$ cat config.mk
export PLATFORM = ihp-sg13g2
export DESIGN_NAME = trit_pack_stream
export DESIGN_NICKNAME = d
export VERILOG_FILES = /design/src/rtl/trit_pack_pkg.sv /design/src/rtl/trit5_lane.sv /design/src/rtl/trit_pack_stream.sv
export SDC_FILE = /design/constraint.sdc
export NUM_CORES = 1
export LEC_CHECK = 0
export ABC_AREA = 1
export BUFFER_PORTS_ARGS = -buffer_cell sg13g2_buf_4
export CORE_UTILIZATION = 35
export DETAILED_ROUTE_END_ITERATION = 16
export HOLD_SLACK_MARGIN = 0.02
export PLACE_DENSITY_LB_ADDON = 0.05
export SETUP_SLACK_MARGIN = 0.5
export SLEW_MARGIN = 20
export SYNTH_ARGS = -nofsm -noshare
export SYNTH_HDL_FRONTEND = slang
export SYNTH_SLANG_ARGS = --single-unit
$ cat constraint.sdc
create_clock -name clk -period 4.6 [get_ports clk]
set_input_delay 0.23 -clock clk [delete_from_list [all_inputs] [get_ports clk]]
set_output_delay 0.23 -clock clk [all_outputs]
set_load 0.02 [all_outputs]
$ cat src/rtl/trit_pack_pkg.sv
`default_nettype none
// ============================================================================
// Module      : trit_pack_pkg
// Description : Shared constants and enumerations for the trit/byte
//               stream converter (NTRU-HRSS polynomial (de)serialisation).
// Revision    : 1.0 - initial release
// ============================================================================
package trit_pack_pkg;

  localparam int TRIT_W      = 2;
  localparam int GROUP_TRITS = 5;
  localparam int LANE_W      = 10;
  localparam int BYTE_MAX    = 242;
  localparam int DIV3_MUL    = 171;
  localparam int DIV3_SHIFT  = 9;
  // Step counter width: holds 0..GROUP_TRITS-1
  localparam int CNT_W       = 3;

  typedef enum logic {
    MODE_PACK   = 1'b0,
    MODE_UNPACK = 1'b1
  } mode_e;

  typedef enum logic {
    ST_IDLE = 1'b0,
    ST_RUN  = 1'b1
  } state_e;

endpackage
`default_nettype wire

$ cat src/rtl/trit5_lane.sv
`default_nettype none
// ============================================================================
// Module      : trit5_lane
// Description : One iterative 5-trit <-> byte converter. Pack runs Horner
//               from the top trit down; unpack peels one base-3 digit per
//               step using a multiply-shift divide-by-3. The result/err
//               outputs show the value after the current step completes,
//               so the final step's result can be captured on that edge.
// Revision    : 1.0 - initial release
// ============================================================================
module trit5_lane
  import trit_pack_pkg::*;
(
  input  logic              clk,
  input  logic              rst_n,
  input  logic              start,
  input  logic              step,
  input  mode_e             mode,
  input  logic [CNT_W-1:0]  cnt,
  input  logic [LANE_W-1:0] din,
  output logic [LANE_W-1:0] result,
  output logic              err
);

  mode_e             mode_q, mode_d;
  logic [LANE_W-1:0] src_q, src_d;
  logic [LANE_W-1:0] acc_q, acc_d;
  logic [LANE_W-1:0] dig_q, dig_d;
  logic              err_q, err_d;
  logic [TRIT_W-1:0] trit;
  logic [7:0]        quo;
  logic [1:0]        rem;

  // Next-state datapath: latch on start, one pack or unpack step per step
  always_comb begin
    mode_d = mode_q;
    src_d  = src_q;
    acc_d  = acc_q;
    dig_d  = dig_q;
    err_d  = err_q;

    // Horner consumes trit 4 first, trit 0 last
    case (cnt)
      3'd0:    trit = src_q[9:8];
      3'd1:    trit = src_q[7:6];
      3'd2:    trit = src_q[5:4];
      3'd3:    trit = src_q[3:2];
      default: trit = src_q[1:0];
    endcase

    // Exact floor(v/3) for v <= 255
    quo = 8'((17'(acc_q[7:0]) * 17'(DIV3_MUL)) >> DIV3_SHIFT);
    rem = 2'(acc_q[7:0] - quo * 8'd3);

    if (start) begin
      mode_d = mode;
      src_d  = din;
      dig_d  = '0;
      if (mode == MODE_UNPACK) begin
        acc_d = {2'b00, din[7:0]};
        err_d = (din[7:0] > 8'(BYTE_MAX));
      end else begin
        acc_d = '0;
        err_d = 1'b0;
      end
    end else if (step) begin
      if (mode_q == MODE_PACK) begin
        // Code 2'b11 is not a trit: count it as zero and flag the lane
        if (trit == 2'b11) begin
          trit  = 2'b00;
          err_d = 1'b1;
        end
        acc_d = acc_q * 10'd3 + 10'(trit);
      end else begin
        dig_d = dig_q | (10'(rem) << {cnt, 1'b0});
        acc_d = 10'(quo);
      end
    end

    result = (mode_q == MODE_UNPACK) ? dig_d : {2'b00, acc_d[7:0]};
    err    = err_d;
  end

  // Lane state registers
  always_ff @(posedge clk or negedge rst_n) begin
    if (!rst_n) begin
      mode_q <= MODE_PACK;
      src_q  <= '0;
      acc_q  <= '0;
      dig_q  <= '0;
      err_q  <= 1'b0;
    end else begin
      mode_q <= mode_d;
      src_q  <= src_d;
      acc_q  <= acc_d;
      dig_q  <= dig_d;
      err_q  <= err_d;
    end
  end

endmodule
`default_nettype wire

$ cat src/rtl/trit_pack_stream.sv
`default_nettype none
// ============================================================================
// Module      : trit_pack_stream
// Description : LANES parallel trit/byte converters behind one valid/ready
//               input, a shared IDLE/RUN sequencer with a 5-step counter,
//               and an output FIFO carrying data plus per-lane error flags.
// Revision    : 1.0 - initial release
// ============================================================================
module trit_pack_stream
  import trit_pack_pkg::*;
#(
  parameter int LANES      = 1,
  parameter int FIFO_DEPTH = 4
) (
  input  logic                    clk,
  input  logic                    rst_n,
  input  logic                    flush,
  input  logic                    mode,
  input  logic                    in_valid,
  output logic                    in_ready,
  input  logic [LANES*LANE_W-1:0] in_data,
  output logic                    out_valid,
  input  logic                    out_ready,
  output logic [LANES*LANE_W-1:0] out_data,
  output logic [LANES-1:0]        out_err,
  output logic                    busy
);

  localparam int PTR_W  = $clog2(FIFO_DEPTH);
  localparam int FCNT_W = PTR_W + 1;
  localparam int DATA_W = LANES * LANE_W;
  localparam int ENT_W  = DATA_W + LANES;

  state_e             state_q, state_d;
  logic [CNT_W-1:0]   cnt_q, cnt_d;
  logic               busy_q, busy_d;
  logic               rdy_en_q, rdy_en_d;

  logic [ENT_W-1:0]   mem_q [FIFO_DEPTH];
  logic [ENT_W-1:0]   mem_d [FIFO_DEPTH];
  logic [PTR_W-1:0]   wr_q, wr_d, rd_q, rd_d;
  logic [FCNT_W-1:0]  fcnt_q, fcnt_d;

  logic [DATA_W-1:0]  lane_res;
  logic [LANES-1:0]   lane_err;
  logic               fifo_full, accept, step, push, pop;

  // Handshake and FIFO control strobes; flush masks every state change
  always_comb begin
    fifo_full = (fcnt_q == FCNT_W'(FIFO_DEPTH));
    in_ready  = rdy_en_q && (state_q == ST_IDLE) && !fifo_full && !flush;
    accept    = in_valid && in_ready;
    step      = (state_q == ST_RUN) && !flush;
    push      = step && (cnt_q == CNT_W'(GROUP_TRITS - 1));
    out_valid = (fcnt_q != '0);
    pop       = out_ready && out_valid && !flush;
    {out_err, out_data} = mem_q[rd_q];
    busy      = busy_q;
  end

  generate
    for (genvar k = 0; k < LANES; k++) begin : g_lane
      trit5_lane u_lane (
        .clk    (clk),
        .rst_n  (rst_n),
        .start  (accept),
        .step   (step),
        .mode   (mode_e'(mode)),
        .cnt    (cnt_q),
        .din    (in_data[k*LANE_W +: LANE_W]),
        .result (lane_res[k*LANE_W +: LANE_W]),
        .err    (lane_err[k])
      );
    end
  endgenerate

  // Sequencer next state: accept starts a group, five steps finish it
  always_comb begin
    state_d  = state_q;
    cnt_d    = cnt_q;
    rdy_en_d = 1'b1;
    if (flush) begin
      state_d = ST_IDLE;
      cnt_d   = '0;
    end else begin
      case (state_q)
        ST_IDLE: begin
          if (accept) begin
            state_d = ST_RUN;
            cnt_d   = '0;
          end
        end
        default: begin
          if (cnt_q == CNT_W'(GROUP_TRITS - 1)) begin
            state_d = ST_IDLE;
            cnt_d   = '0;
          end else begin
            cnt_d = cnt_q + CNT_W'(1);
          end
        end
      endcase
    end
    busy_d = (state_d == ST_RUN);
  end

  // Sequencer registers; rdy_en_q keeps in_ready low until the first edge after reset
  always_ff @(posedge clk or negedge rst_n) begin
    if (!rst_n) begin
      state_q  <= ST_IDLE;
      cnt_q    <= '0;
      busy_q   <= 1'b0;
      rdy_en_q <= 1'b0;
    end else begin
      state_q  <= state_d;
      cnt_q    <= cnt_d;
      busy_q   <= busy_d;
      rdy_en_q <= rdy_en_d;
    end
  end

  // FIFO next state; a push into a full FIFO cannot happen since accept needs a free slot
  always_comb begin
    mem_d  = mem_q;
    wr_d   = wr_q;
    rd_d   = rd_q;
    fcnt_d = fcnt_q;
    if (flush) begin
      wr_d   = '0;
      rd_d   = '0;
      fcnt_d = '0;
    end else begin
      if (push) begin
        mem_d[wr_q] = {lane_err, lane_res};
        wr_d        = wr_q + PTR_W'(1);
      end
      if (pop) begin
        rd_d = rd_q + PTR_W'(1);
      end
      case ({push, pop})
        2'b10:   fcnt_d = fcnt_q + FCNT_W'(1);
        2'b01:   fcnt_d = fcnt_q - FCNT_W'(1);
        default: fcnt_d = fcnt_q;
      endcase
    end
  end

  // FIFO storage and pointers
  always_ff @(posedge clk or negedge rst_n) begin
    if (!rst_n) begin
      for (int i = 0; i < FIFO_DEPTH; i++) begin
        mem_q[i] <= '0;
      end
      wr_q   <= '0;
      rd_q   <= '0;
      fcnt_q <= '0;
    end else begin
      mem_q  <= mem_d;
      wr_q   <= wr_d;
      rd_q   <= rd_d;
      fcnt_q <= fcnt_d;
    end
  end

endmodule
`default_nettype wire

; After elaboration in Yosys (flattened, before gate mapping)
; Cells that the tools add are included.
[op_classes]
n_eq_ne = 8
muxes = 38
n_bitwise = 5
n_lt_le_gt_ge = 4
n_reduce_logical = 19
shift = 1
add_sub_neg = 7
n_mul = 3
[op_table]
columns = op, n
row1 = 10-bit two-way mux, 7
row2 = 44-bit bitwise mux, 1
row3 = 11-bit two-way mux, 3
row4 = 11-bit binary-select mux with 2-bit select, 1
row5 = 11-bit demux with 2-bit select, 1
row6 = "8-bit by 8-bit multiplier with 16-bit output, second input constant", 1
row7 = 2-bit two-way mux, 8
row8 = 3-bit two-way mux, 5
row9 = 10-bit by 2-bit adder with 10-bit output, 1
row10 = "10-bit by 2-bit multiplier with 10-bit output, second input constant", 1
row11 = 10-bit bitwise OR, 1
row12 = 2-bit by 4-bit << shifter with 10-bit output, 1
row13 = 1-bit logical AND, 9
row14 = 1-bit two-way mux, 9
row15 = 3-bit nonzero test, 3
row16 = "8-bit greater-than comparator, second input constant", 1
row17 = 8-bit two-way mux, 1
row18 = 2-bit case mux with 4 select lines, 1
row19 = "7-bit by 2-bit multiplier with 2-bit output, second input constant", 1
row20 = "3-bit by 1-bit adder with 3-bit output, second input constant", 2
row21 = "3-bit by 2-bit == test with 1-bit output, second input constant", 2
row22 = "3-bit == test, second input constant", 2
row23 = "3-bit >= comparator, second input constant", 2
row24 = 2-bit NOT with 3-bit output, 2
row25 = other kinds (13), 19
[totals]
ff_bits = 88
out_inout_bits = 14
input_bits = 16

; Logic depth before layout (Yosys ltp)
; Gate-level depths: netlist of the first run.
[depth]
ltp_word = 13
mapped_depth = 31
mapped_depth_nobuf = 30

; Hierarchy
; From an unflattened synthesis of the first run, not the netlist that was laid out.
[hier_totals]
cells_unflattened = 769
hier_area_um2 = 10192.8
[by_module_without_submodules]
columns = module, cells_each, n_inst, area_per_inst_um2
row1 = trit5_lane, 469, 1, 5372.3
row2 = trit_pack_stream, 300, 1, 4820.4

; Least setup slack after synthesis of the first run
; OpenSTA, ideal clock, no wires.
[synth_timing]
path_type = register to register
start = register g_lane[0].u_lane.acc_q[0]
end = register mem_q[3] (netlist bit)
synth_period_minus_slack_ns = 2.097
slack_ns = 2.503
path_stages_with_launch = 29
arrival_time_ns = 1.980
setup_time_ns = 0.117
cell_sequence = dfrbpq_1 -> buf_8 -> inv_2 -> nand2_1 -> nand3_1 -> buf_2 -> nand2_2 -> nand2_1 -> a21oi_1 -> nand3_1 -> nand2_1 -> nand2_2 -> nand2_2 -> nor2_2 -> nor2_1 -> nand2_2 -> inv_2 -> nand2_1 -> nand2_1 -> nand3_1 -> inv_2 -> nand3_1 -> nand2_2 -> nand2_2 -> nand2b_2 -> inv_2 -> o21ai_1 -> nand2_1 -> nand2_1
[synth_between]
elab_chain_cells = 10
word_cells_on_any_way = 15
classes_between = add/sub: 2 / mul: 3 / shift: 1 / mux: 8 / bitwise: 1
[synth_lines]
columns = element, line
row1 = "start, declared", trit5_lane.sv:27  ; logic [LANE_W-1:0] acc_q, acc_d;
row2 = "start signal, assigned", trit5_lane.sv:89  ; acc_q <= '0;
row3 = "start signal, assigned", trit5_lane.sv:95  ; acc_q <= acc_d;
row4 = 8-bit by 8-bit multiplier with 16-bit output, trit5_lane.sv:52  ; quo = 8'((17'(acc_q[7:0]) * 17'(DIV3_MUL)) >> DIV3_SHIFT);
row5 = 7-bit by 2-bit multiplier with 2-bit output, trit5_lane.sv:53  ; rem = 2'(acc_q[7:0] - quo * 8'd3);
row6 = 2-bit subtractor, trit5_lane.sv:53
row7 = 2-bit by 4-bit << shifter with 10-bit output, trit5_lane.sv:75  ; dig_d = dig_q | (10'(rem) << {cnt, 1'b0});
row8 = 10-bit bitwise OR, trit5_lane.sv:75
row9 = 10-bit two-way mux, trit5_lane.sv:67  ; if (mode_q == MODE_PACK) begin
row10 = 10-bit two-way mux, trit5_lane.sv:66  ; end else if (step) begin
row11 = 10-bit two-way mux, trit5_lane.sv:55  ; if (start) begin
row12 = 10-bit two-way mux (*), trit5_lane.sv:80  ; result = (mode_q == MODE_UNPACK) ? dig_d : {2'b00, acc_d[7:0]};
row13 = 44-bit bitwise mux (*), trit_pack_stream.sv:133  ; mem_d[wr_q] = {lane_err, lane_res};
row14 = "end signal, assigned", trit_pack_stream.sv:157  ; mem_q <= mem_d;
row15 = "end, declared", trit_pack_stream.sv:39  ; logic [ENT_W-1:0] mem_q [FIFO_DEPTH];
; Mark *: on every way between the ends. The rest lies on a longest branch, timed or not. The select of a mux whose other input is x is not followed.
; A chain may end at the register's enable or synchronous reset.

; Worst setup path after layout of the first run
[layout_timing]
start = register g_lane[0].u_lane.acc_q[1]
end = register mem_q[40] (netlist bit)
; The elaborated chain is that of the path after synthesis.

==> results.sh, run 1 <==
export IMPL_outcome="finished with violations"
export IMPL_violations="max-fanout violations"
export IMPL_cts_tree="built"
export IMPL_final_max_slew_viol_count=0
export IMPL_synth_nets=799
export IMPL_grt_resource_usage_total_pct=7.08
export IMPL_critical_path_slowest_cell="dfrbpq_1"
export IMPL_sequential_cell_area_um2=4210
export IMPL_postCtsHoldBufs=0
export IMPL_design_portCount=30
export IMPL_initial_antenna_violation_count=0
export IMPL_routabilityCongestion=0.471
export IMPL_finalHoldWorstSlack_ns=0.0884
export IMPL_worst_slack_ns=1.84
export IMPL_yosysTopAreaCellShare_pct=41.6
export IMPL_worst_hold_path_num_cells=2
export IMPL_place_hpwl_um=17300
export IMPL_post_place_ws_ns=1.88
export IMPL_setup_viol_count_final=0
export IMPL_worstHoldStart="in_valid"
export IMPL_cts_repair_timing_setup_buffer_count=0
export IMPL_synth_largest_area_cell="dfrbpq_1"
export IMPL_die_h_um=205
export IMPL_grt_overflow_total=0
export IMPL_worstPathMaxFanout=7
export IMPL_worst_r2r_cell_count=29
export IMPL_power_per_cell_area_nw_per_um2=350
export IMPL_yosys_register_bits=86
export IMPL_max_slew_margin_rel_pct=79.3
export IMPL_cts_htree_levels=4
export IMPL_yosysWarnings=1
export IMPL_drive_above_1_share_pct=9.27
export IMPL_total_leakage_power_nw=1100
export IMPL_design_final_nets=860
export IMPL_syn_area_per_cell_um2=12.9
export IMPL_nFillCells=1836
export IMPL_synthTopCellsByArea="dfrbpq_1, nand2_1, a21oi_1"
export IMPL_irDropWorstVdd_v=0.0105
export IMPL_antenna_diode_count=0
export IMPL_setup_tns_ns=0
export IMPL_startpoint_type="flop"
export IMPL_grt_max_degree=17
export IMPL_cts_sink_count=86
export IMPL_multi_input_comb_area_um2=5190
export IMPL_wl_per_cell_um=25.3
export IMPL_syn_instance_count=783
export IMPL_worstReg2RegStart="g_lane[0].u_lane.acc_q[1]$_DFF_PN0_"
export IMPL_worstHoldPathType="in -> reg"
export IMPL_clock_root_buffer="buf_8"
export IMPL_fin_skew_ns=0.00906
export IMPL_port_buffers=29
export IMPL_cts_made_buffers=17
export IMPL_total_of_cells_resized_after_clock_tree_synthesis=0
export IMPL_worst_slew_pin_transition_ns=0.520
export IMPL_crit_path_start="g_lane[0].u_lane.acc_q[1]$_DFF_PN0_"
export IMPL_most_instantiated_cells_after_synthesis="nand2_1, dfrbpq_1, a21oi_1"
export IMPL_timing_critical_path_to_type="flop"
export IMPL_yosys_cell_count_top_type="nand2_1"
export IMPL_floorplan_core_area_um2=28200
export IMPL_finalHoldViolations=0
export IMPL_die_area_um2=42000
export IMPL_post_route_min_period_ns=2.76
export IMPL_finished_core_util_pct=40.3
export IMPL_clkSlewWorstSetupHoldPaths_ns=0.03
export IMPL_start_util_pct=35.9
export IMPL_first_pass_grt_wire_length_um=34100
export IMPL_timing_final_crit_share_pct=60.0
export IMPL_cap_viol_max_count=0
export IMPL_well_tap_cell_count=0
export IMPL_post_synth_instance_area_um2=10100
export IMPL_grt_pass1_vias=5371
export IMPL_row_count=44
export IMPL_detail_route_first_pass_iterations=4
export IMPL_insertion_delay_ns=0.30
export IMPL_dr_first_iter_drc_count=239
export IMPL_cp_data_required_time_ns=4.78
export IMPL_routed_via_density=6.00
export IMPL_synthToLayoutAreaGrowth_pct=12.2
export IMPL_critical_path_arrival_ns=2.94
export IMPL_unrepaired_setup_endpoints_after_global_routing="no"
export IMPL_drt_total_wl_um=21500
export IMPL_die_w_um=205
export IMPL_path_class="reg -> reg"
export IMPL_crit_path_frequent_cell="nand2_1"
export IMPL_clock_fmax_mhz=363
export IMPL_postRouteAntennaNets=0
export IMPL_synth_seq_area_share_pct=41.6
export IMPL_synth_lib_cells_used_distinct=31
export IMPL_slowest_delay_ns=0.23
export IMPL_max_clock_path_buffers=2
export IMPL_fanout_violations=1
export IMPL_synth_flop_cell="dfrbpq_1"
export IMPL_routed_via_count=5109
export IMPL_drt_drc_violations_left=0
## cell families (layout without fill, tap and decap cells)
logic type,Yosys count,count (layout),share of synthesized area (%)
xor gates and xnor gates,32,32,4.59
buffers and inverters,105,174,7.06
DFF,86,86,41.6
muxes,4,4,0.717
other,1,1,0.0717
AOI/OAI and AO/OA,136,136,12.6
and+or+nand+nor,419,419,33.3
## worst max-delay path, delay by kind of cell (launching register included)
family,cells,cell delay (ns)
buf+inv,5,0.46
flops,1,0.23
simple gates,24,1.96
## final cells by class
| class | instances | share of cell area [%] |
|---|---|---|
| clock buffer | 17 | 6.60 |
| timing repair buffer | 69 | 6.26 |
| inverter | 78 | 3.87 |
| sequential | 86 | 37.1 |
| tie | 1 | 0.0639 |
| clock inverter | 10 | 0.479 |
| multi-input combinational | 591 | 45.6 |
## sequential cells by signal, indices dropped and copies added (netlist names)
signal                count
g_lane.u_lane.err_q       1
wr_q                      2
cnt_q                     3
mem_q                    44
rdy_en_q                  1
g_lane.u_lane.src_q      10
rd_q                      2
busy                      1
g_lane.u_lane.acc_q       8
fcnt_q                    3
g_lane.u_lane.mode_q      1
g_lane.u_lane.dig_q      10
## cells in the final DEF, fill, tap and decap left out
cell	instances
nand2b_2	3
nor2_1	71
o21ai_1	40
xor2_1	16
nor2b_2	1
a221oi_1	1
inv_2	8
buf_1	40
nand2b_1	14
nand2_1	212
nand4_1	3
nand3_1	58
a22oi_1	14
buf_8	1
nand3b_1	3
and2_1	9
inv_1	80
a21o_1	4
mux2_1	4
nor3_2	1
a21oi_1	77
nor2_2	3
nor3_1	7
xnor2_1	16
buf_4	29
buf_16	16
tiehi	1
dfrbpq_1	86
nor4_1	1
nor2b_1	16
nand2_2	17
## power by group
group          internal, mW  switching [mW]
combinational         0.720            1.28
clock                 0.527           0.247
sequential             1.14          0.0673
## final timing paths
path	endpoint	slack (ns)
worst max-delay path	mem_q[40]$_DFFE_PN0P_	1.84
worst min-delay path	g_lane[0].u_lane.dig_q[2]$_DFF_PN0_	0.09
worst max register to register	mem_q[40]$_DFFE_PN0P_	1.84
worst min register to register	mem_q[12]$_DFFE_PN0P_	0.29
max in group asynchronous	g_lane[0].u_lane.acc_q[4]$_DFF_PN0_	3.64
min in group asynchronous	mem_q[31]$_DFFE_PN0P_	0.13
## routing by layer
metal,global-route usage (%),wire length (um),vias up,part of all wire [%]
Metal1,-,-,2715,-
Metal2,16.5,11000,2334,51
Metal3,12.2,10200,56,48
Metal4,0,289,4,1.3
Metal5,0,20,-,0.093
## stage by stage
step                power [mW]  std cells  instance area [um^2]
CTS                       4.00        852                 11400
global placement          3.19        825                 10600
finish                    3.98        852                 11400
detailed placement        3.20        825                 10600
floorplan                 2.79        783                 10100
global route              4.30        852                 11400
No activity file was read; power rests on OpenSTA's default activity.
==> inputs of run 2 (changes only) <==
==> constraint.sdc (replaced) <==
create_clock -name clk -period 2.42 [get_ports clk]
set_input_delay 0.121 -clock clk [delete_from_list [all_inputs] [get_ports clk]]
set_output_delay 0.121 -clock clk [all_outputs]
set_load 0.02 [all_outputs]
==> run 2 against run 1 <==
  * Non-clock buffer count increased by 161
  * Highest routed layer is now Metal4
  * Cell count grew 19%
  * Hold slack worse by 0.043 ns
  * Clock skew up 0.0041 ns
  * Via count rose by 12%
  * Flip-flop and latch count stayed put
  * Design area up 14%
  * Critical endpoint is now mem_q[27]$_DFFE_PN0P_
  * The flow finishes with violations (max-fanout violations, negative setup slack)
  * Critical path depth decreased by 6
  * Count of clock-buffer cells in the layout is the same
  * Sequential share of layout area shrank 4.5 points
==> results.sh, run 2 (synthesis gave the netlist of run 1 again) <==
export IMPL_grt_pass1_vias=5942
export IMPL_critical_path_slowest_cell="dfrbpq_2"
export IMPL_crit_path_start="g_lane[0].u_lane.acc_q[3]$_DFF_PN0_"
export IMPL_fin_skew_ns=0.0132
export IMPL_worstPathMaxFanout=7
export IMPL_final_max_slew_viol_count=0
export IMPL_cap_viol_max_count=0
export IMPL_routabilityCongestion=0.473
export IMPL_unrepaired_setup_endpoints_after_global_routing="yes"
export IMPL_synthToLayoutAreaGrowth_pct=28.3
export IMPL_reg_top3="mem_q (44), g_lane.u_lane.dig_q (10), g_lane.u_lane.src_q (10)"
export IMPL_clock_root_buffer="buf_8"
export IMPL_mostFrequentLayoutCell="nand2_1"
export IMPL_path_class="reg -> reg"
export IMPL_critical_path_arrival_ns=2.68
export IMPL_start_util_pct=35.9
export IMPL_cp_data_required_time_ns=2.61
export IMPL_design_portCount=30
export IMPL_floorplan_core_area_um2=28200
export IMPL_dr_first_iter_drc_count=277
export IMPL_initial_antenna_violation_count=0
export IMPL_cts_sink_count=86
export IMPL_detail_route_first_pass_iterations=4
export IMPL_first_pass_grt_wire_length_um=37400
export IMPL_die_area_um2=42000
export IMPL_grt_max_degree=17
export IMPL_routed_via_count=5702
export IMPL_antenna_diode_count=0
export IMPL_max_slew_margin_rel_pct=73.4
export IMPL_drt_total_wl_um=23500
export IMPL_die_h_um=205
export IMPL_design_final_nets=1021
export IMPL_most_used_cells_in_the_layout_excluding_fill_and_tap_cells="nand2_1, buf_1, dfrbpq_1"
export IMPL_place_hpwl_um=18000
export IMPL_outcome="finished with violations"
export IMPL_dr_wl_metal3_um=10500
export IMPL_clock_fmax_mhz=402
export IMPL_postRouteAntennaNets=0
export IMPL_die_w_um=205
export IMPL_setup_viol_count_final=15
export IMPL_finalHoldViolations=0
export IMPL_violations="max-fanout violations, negative setup slack"
export IMPL_worstHoldStart="in_data[1]"
export IMPL_fanout_violations=1
export IMPL_top_register="mem_q"
export IMPL_grt_resource_usage_total_pct=7.72
export IMPL_max_clock_path_buffers=2
export IMPL_finalHoldWorstSlack_ns=0.0453
export IMPL_worst_slack_ns=-0.0681
export IMPL_slowest_delay_ns=0.23
export IMPL_series_of_cell_instances_along_the_critical_path="nand2_2, nand2_2, nand2_2, nand3_1, nand2_1, nand2_2, nand3_1, and2_1, xor2_1, nor2_2, nand2b_2, buf_1, buf_1, nand3_1, nand3_1, buf_2, nand3_1, nand3_1, nand2b_1, nand3_1, nand2_2, nand2_1, nand2_1"
export IMPL_drive_above_1_share_pct=16.5
export IMPL_cts_tree="built"
export IMPL_insertion_delay_ns=0.31
export IMPL_routed_via_density=5.63
export IMPL_post_route_min_period_ns=2.49
export IMPL_startpoint_type="flop"
export IMPL_drt_drc_violations_left=0
export IMPL_cts_htree_levels=4
export IMPL_cts_made_buffers=17
export IMPL_worstHoldPathType="in -> reg"
export IMPL_grt_overflow_total=0
export IMPL_row_count=44
export IMPL_well_tap_cell_count=0
export IMPL_worstReg2RegStart="g_lane[0].u_lane.acc_q[3]$_DFF_PN0_"
export IMPL_clkSlewWorstSetupHoldPaths_ns=0.03
export IMPL_crit_path_frequent_cell="nand3_1"
export IMPL_detailroute_wirelength_metal4_um=450
export IMPL_timing_critical_path_to_type="flop"
export IMPL_largest_reg_flops=44
export IMPL_wl_per_cell_um=23.2
export IMPL_timing_final_crit_share_pct=103
export IMPL_worst_slew_pin_transition_ns=0.668
export IMPL_port_buffers=29
export IMPL_metal2Wirelength_um=12500
[run 2: cell types whose count changed in the layout (fill, tap and decap cells not counted), moves of 14 or more]
cell     delta
buf_1     +132
nand2_1    -32
nand2_2    +32
a21oi_1    -17
a21oi_2    +17
buf_2      +14
[run 2: what timing repair did]
| item | 4_1_cts | 5_1_grt |
|---|---|---|
| setup buffers | 44 | 20 |
| resized for setup | 35 | 35 |
| hold endpoints to repair | 13 | 0 |
| hold buffers | 11 | 0 |
| pin swaps | 20 | 28 |
| endpoints found under the setup margin | 58 | 64 |
[run 2: per-layer routing]
metal	GRT usage [%]	vias to the layer above	share of wire (%)
Metal1	-	3044	-
Metal2	18.8	2556	53
Metal3	12.7	102	45
Metal4	0.0424	0	1.9
Metal5	0	-	0
[run 2: path summary, 6_finish.rpt]
path,endpoint,slack [ns],cells after the start
max in group asynchronous,mem_q[36]$_DFFE_PN0P_,1.25,5
max,mem_q[27]$_DFFE_PN0P_,-0.07,23
max reg2reg,mem_q[27]$_DFFE_PN0P_,-0.07,23
min in group asynchronous,rd_q[0]$_DFFE_PN0P_,0.40,2
min,g_lane[0].u_lane.src_q[1]$_DFFE_PN0P_,0.05,3
min reg2reg,mem_q[10]$_DFFE_PN0P_,0.29,2
[run 2: cell type report]
class / instances / area (um^2)
fillers: 1793 / 15200
multi-input cells: 591 / 5440
flip-flops and latches: 86 / 4230
repair buffers: 230 / 2060
clock buffers: 17 / 749
inverters: 78 / 448
clock inverters: 10 / 54.4
tie cells: 1 / 7.26
[run 2: metrics by stage]
step / TNS, ns / instances / util (%) / instance area (um^2) / setup WS [ns]
after detailed placement: -2.80 / 911 / 39.9 / 11200 / -0.126
final: -0.386 / 1013 / 46.1 / 13000 / -0.0681
after global routing: -10.89 / 1013 / 46.1 / 13000 / -0.299
after floorplan: 0 / 783 / - / 10200 / 0.341
after global placement: -2.05 / 911 / 39.9 / 11200 / -0.118
after CTS: 0 / 993 / 45.0 / 12700 / 0.0212
[run 2: worst max-delay path: cells and delay by family (launching register included)]
family	cells	cell delay, ns
flops	1	0.23
simple gates	19	1.75
buf+inv	3	0.26
xor+xnor	1	0.13
Power of run 2 is not shown: default switching activity piles up to over one toggle a cycle in this logic, so the estimate is an artifact.
==> inputs of run 3 (changes only) <==
--- a/config.mk
+++ b/config.mk
@@ -6,9 +6,10 @@
 export NUM_CORES = 1
 export LEC_CHECK = 0
 export ABC_AREA = 1
-export BUFFER_PORTS_ARGS = -buffer_cell sg13g2_buf_4
+export ABC_CLOCK_PERIOD_IN_PS = 2440
 export CORE_UTILIZATION = 35
 export DETAILED_ROUTE_END_ITERATION = 16
+export DONT_BUFFER_PORTS = 1
 export HOLD_SLACK_MARGIN = 0.02
 export PLACE_DENSITY_LB_ADDON = 0.05
 export SETUP_SLACK_MARGIN = 0.5
==> constraint.sdc (replaced) <==
create_clock -name clk -period 2.44 [get_ports clk]
set_input_delay 0.122 -clock clk [delete_from_list [all_inputs] [get_ports clk]]
set_output_delay 0.122 -clock clk [all_outputs]
set_load 0.02 [all_outputs]
==> run 3 against run 2 <==
  * The run still ends with max-fanout violations, negative setup slack unresolved
  * Cell count fell by 3.1%
  * Wire length is 3.7% higher
  * Design area decreased by 2.1%
  * Utilization shrank 0.95 points
  * Non-clock buffer count down 31
  * Worst setup slack worse by 0.035 ns
  * Via count shrank 2.6%
==> results.sh, run 3 (synthesis gave the netlist of run 1 again) <==
export IMPL_timing_final_crit_share_pct=104
export IMPL_finalHoldViolations=0
export IMPL_violations="max-fanout violations, negative setup slack"
export IMPL_antenna_diode_count=0
export IMPL_largest_reg_flops=44
export IMPL_top_register="mem_q"
export IMPL_detailroute_wirelength_metal4_um=484
export IMPL_mostFrequentLayoutCell="buf_1"
export IMPL_routabilityCongestion=0.478
export IMPL_fanout_violations=1
export IMPL_port_buffers=0
export IMPL_cts_tree="built"
export IMPL_drt_total_wl_um=24400
export IMPL_dr_first_iter_drc_count=215
export IMPL_well_tap_cell_count=0
export IMPL_drive_above_1_share_pct=16.7
export IMPL_timing_critical_path_to_type="flop"
export IMPL_critical_path_arrival_ns=2.72
export IMPL_place_hpwl_um=17800
export IMPL_cp_data_required_time_ns=2.62
export IMPL_design_portCount=30
export IMPL_worstPathMaxFanout=6
export IMPL_insertion_delay_ns=0.31
export IMPL_grt_max_degree=85
export IMPL_startpoint_type="flop"
export IMPL_finished_core_util_pct=45.1
export IMPL_most_used_cells_in_the_layout_excluding_fill_and_tap_cells="buf_1, nand2_1, inv_1, dfrbpq_1, nand2_2"
export IMPL_cts_made_buffers=17
export IMPL_post_route_min_period_ns=2.54
export IMPL_grt_resource_usage_total_pct=7.68
export IMPL_first_pass_grt_wire_length_um=36700
export IMPL_postRouteAntennaNets=0
export IMPL_finalHoldWorstSlack_ns=0.0298
export IMPL_row_count=44
export IMPL_max_slew_margin_rel_pct=85.5
export IMPL_clock_fmax_mhz=393
export IMPL_worstReg2RegStart="g_lane[0].u_lane.acc_q[3]$_DFF_PN0_"
export IMPL_worstHoldStart="in_data[5]"
export IMPL_cap_viol_max_count=0
export IMPL_wl_per_cell_um=24.8
export IMPL_start_util_pct=35.9
export IMPL_cts_sink_count=86
export IMPL_die_h_um=205
export IMPL_crit_path_start="g_lane[0].u_lane.acc_q[3]$_DFF_PN0_"
export IMPL_grt_overflow_total=0
export IMPL_floorplan_core_area_um2=28200
export IMPL_metal2Wirelength_um=12400
export IMPL_fin_skew_ns=0.0160
export IMPL_routed_via_density=5.66
export IMPL_die_w_um=205
export IMPL_design_final_nets=990
export IMPL_unrepaired_setup_endpoints_after_global_routing="yes"
export IMPL_synthToLayoutAreaGrowth_pct=25.7
export IMPL_cts_htree_levels=4
export IMPL_setup_viol_count_final=34
export IMPL_dr_wl_metal3_um=11400
export IMPL_worstHoldPathType="in -> reg"
export IMPL_routed_via_count=5556
export IMPL_clkSlewWorstSetupHoldPaths_ns=0.03
export IMPL_final_max_slew_viol_count=0
export IMPL_detail_route_first_pass_iterations=4
export IMPL_path_class="reg -> reg"
export IMPL_drt_drc_violations_left=0
export IMPL_reg_top3="mem_q (44), g_lane.u_lane.dig_q (10), g_lane.u_lane.src_q (10)"
export IMPL_grt_pass1_vias=5727
export IMPL_worst_slack_ns=-0.104
export IMPL_worst_slew_pin_transition_ns=0.364
export IMPL_initial_antenna_violation_count=0
export IMPL_die_area_um2=42000
export IMPL_outcome="finished with violations"
export IMPL_clock_root_buffer="buf_8"
export IMPL_max_clock_path_buffers=2
[run 3: cell count changes in the layout (fill, tap and decap cells not counted), moves of 2 or more]
cell           delta
buf_4            -27
nand2_1          -16
nand2_2          +16
buf_1             -6
a21oi_1           -4
a21oi_2           +4
dlygate4sd3_1     +4
nor2_1            -4
nor2_2            +4
buf_2             -3
nor2b_1           -2
nor2b_2           +2
[run 3: final timing paths]
| check | endpoint | slack, ns | cells after the start |
|---|---|---|---|
| max | mem_q[25]$_DFFE_PN0P_ | -0.10 | 27 |
| min | g_lane[0].u_lane.acc_q[5]$_DFF_PN0_ | 0.03 | 2 |
| max reg2reg | mem_q[25]$_DFFE_PN0P_ | -0.10 | 27 |
| min reg2reg | mem_q[10]$_DFFE_PN0P_ | 0.29 | 2 |
| max in group asynchronous | g_lane[0].u_lane.src_q[1]$_DFFE_PN0P_ | 1.03 | 5 |
| min in group asynchronous | g_lane[0].u_lane.acc_q[3]$_DFF_PN0_ | 0.42 | 1 |
[run 3: worst max-delay path: stages (launching register included)]
cell	delay (ns)
dfrbpq_2	0.20
buf_8	0.08
nand2_2	0.08
buf_1	0.09
nor2_1	0.11
nor2b_2	0.05
xnor2_1	0.12
xor2_1	0.13
buf_2	0.11
xor2_1	0.15
buf_1	0.11
nand2_2	0.08
nand2b_2	0.07
inv_2	0.04
buf_1	0.06
buf_2	0.08
nand2_2	0.03
nand3_1	0.11
inv_2	0.07
nand3_1	0.10
nand2_2	0.07
nand2_2	0.06
nand2b_2	0.04
inv_2	0.03
o21ai_1	0.16
buf_8	0.13
nand2_2	0.05
nand2_2	0.03
[run 3: area by class of cell]
cell class | count | area [um^2]
clock buffers | 17 | 749
clock inverters | 10 | 54.4
fillers | 1825 | 15500
inverters | 78 | 446
multi-input cells | 591 | 5540
flip-flops and latches | 86 | 4230
tie cells | 1 | 7.26
repair buffers | 199 | 1690
[run 3: through the flow]
stage | cells | setup slack, ns | TNS (ns) | instance area (um^2)
after CTS | 946 | -0.0677 | -0.866 | 12200
final | 982 | -0.104 | -1.31 | 12700
after global placement | 861 | -0.213 | -4.38 | 10700
after global routing | 982 | -0.335 | -12.37 | 12700
after detailed placement | 861 | -0.214 | -4.54 | 10700
after floorplan | 783 | 0.361 | 0 | 10200
[run 3: timing repair]
item	in CTS	in global routing
pin swaps	28	34
setup buffers	43	22
setup endpoints to repair	58	62
gates cloned	0	0
gates resized for setup	38	57
hold buffers	15	0
endpoints found under the hold margin	102	0
[run 3: routing by layer]
| metal | part of all wire, % | GRT usage [%] |
|---|---|---|
| Metal5 | 0 | 0 |
| Metal4 | 2.0 | 0 |
| Metal3 | 47 | 13.3 |
| Metal2 | 51 | 17.9 |
Power of run 3 is left out for the same reason.
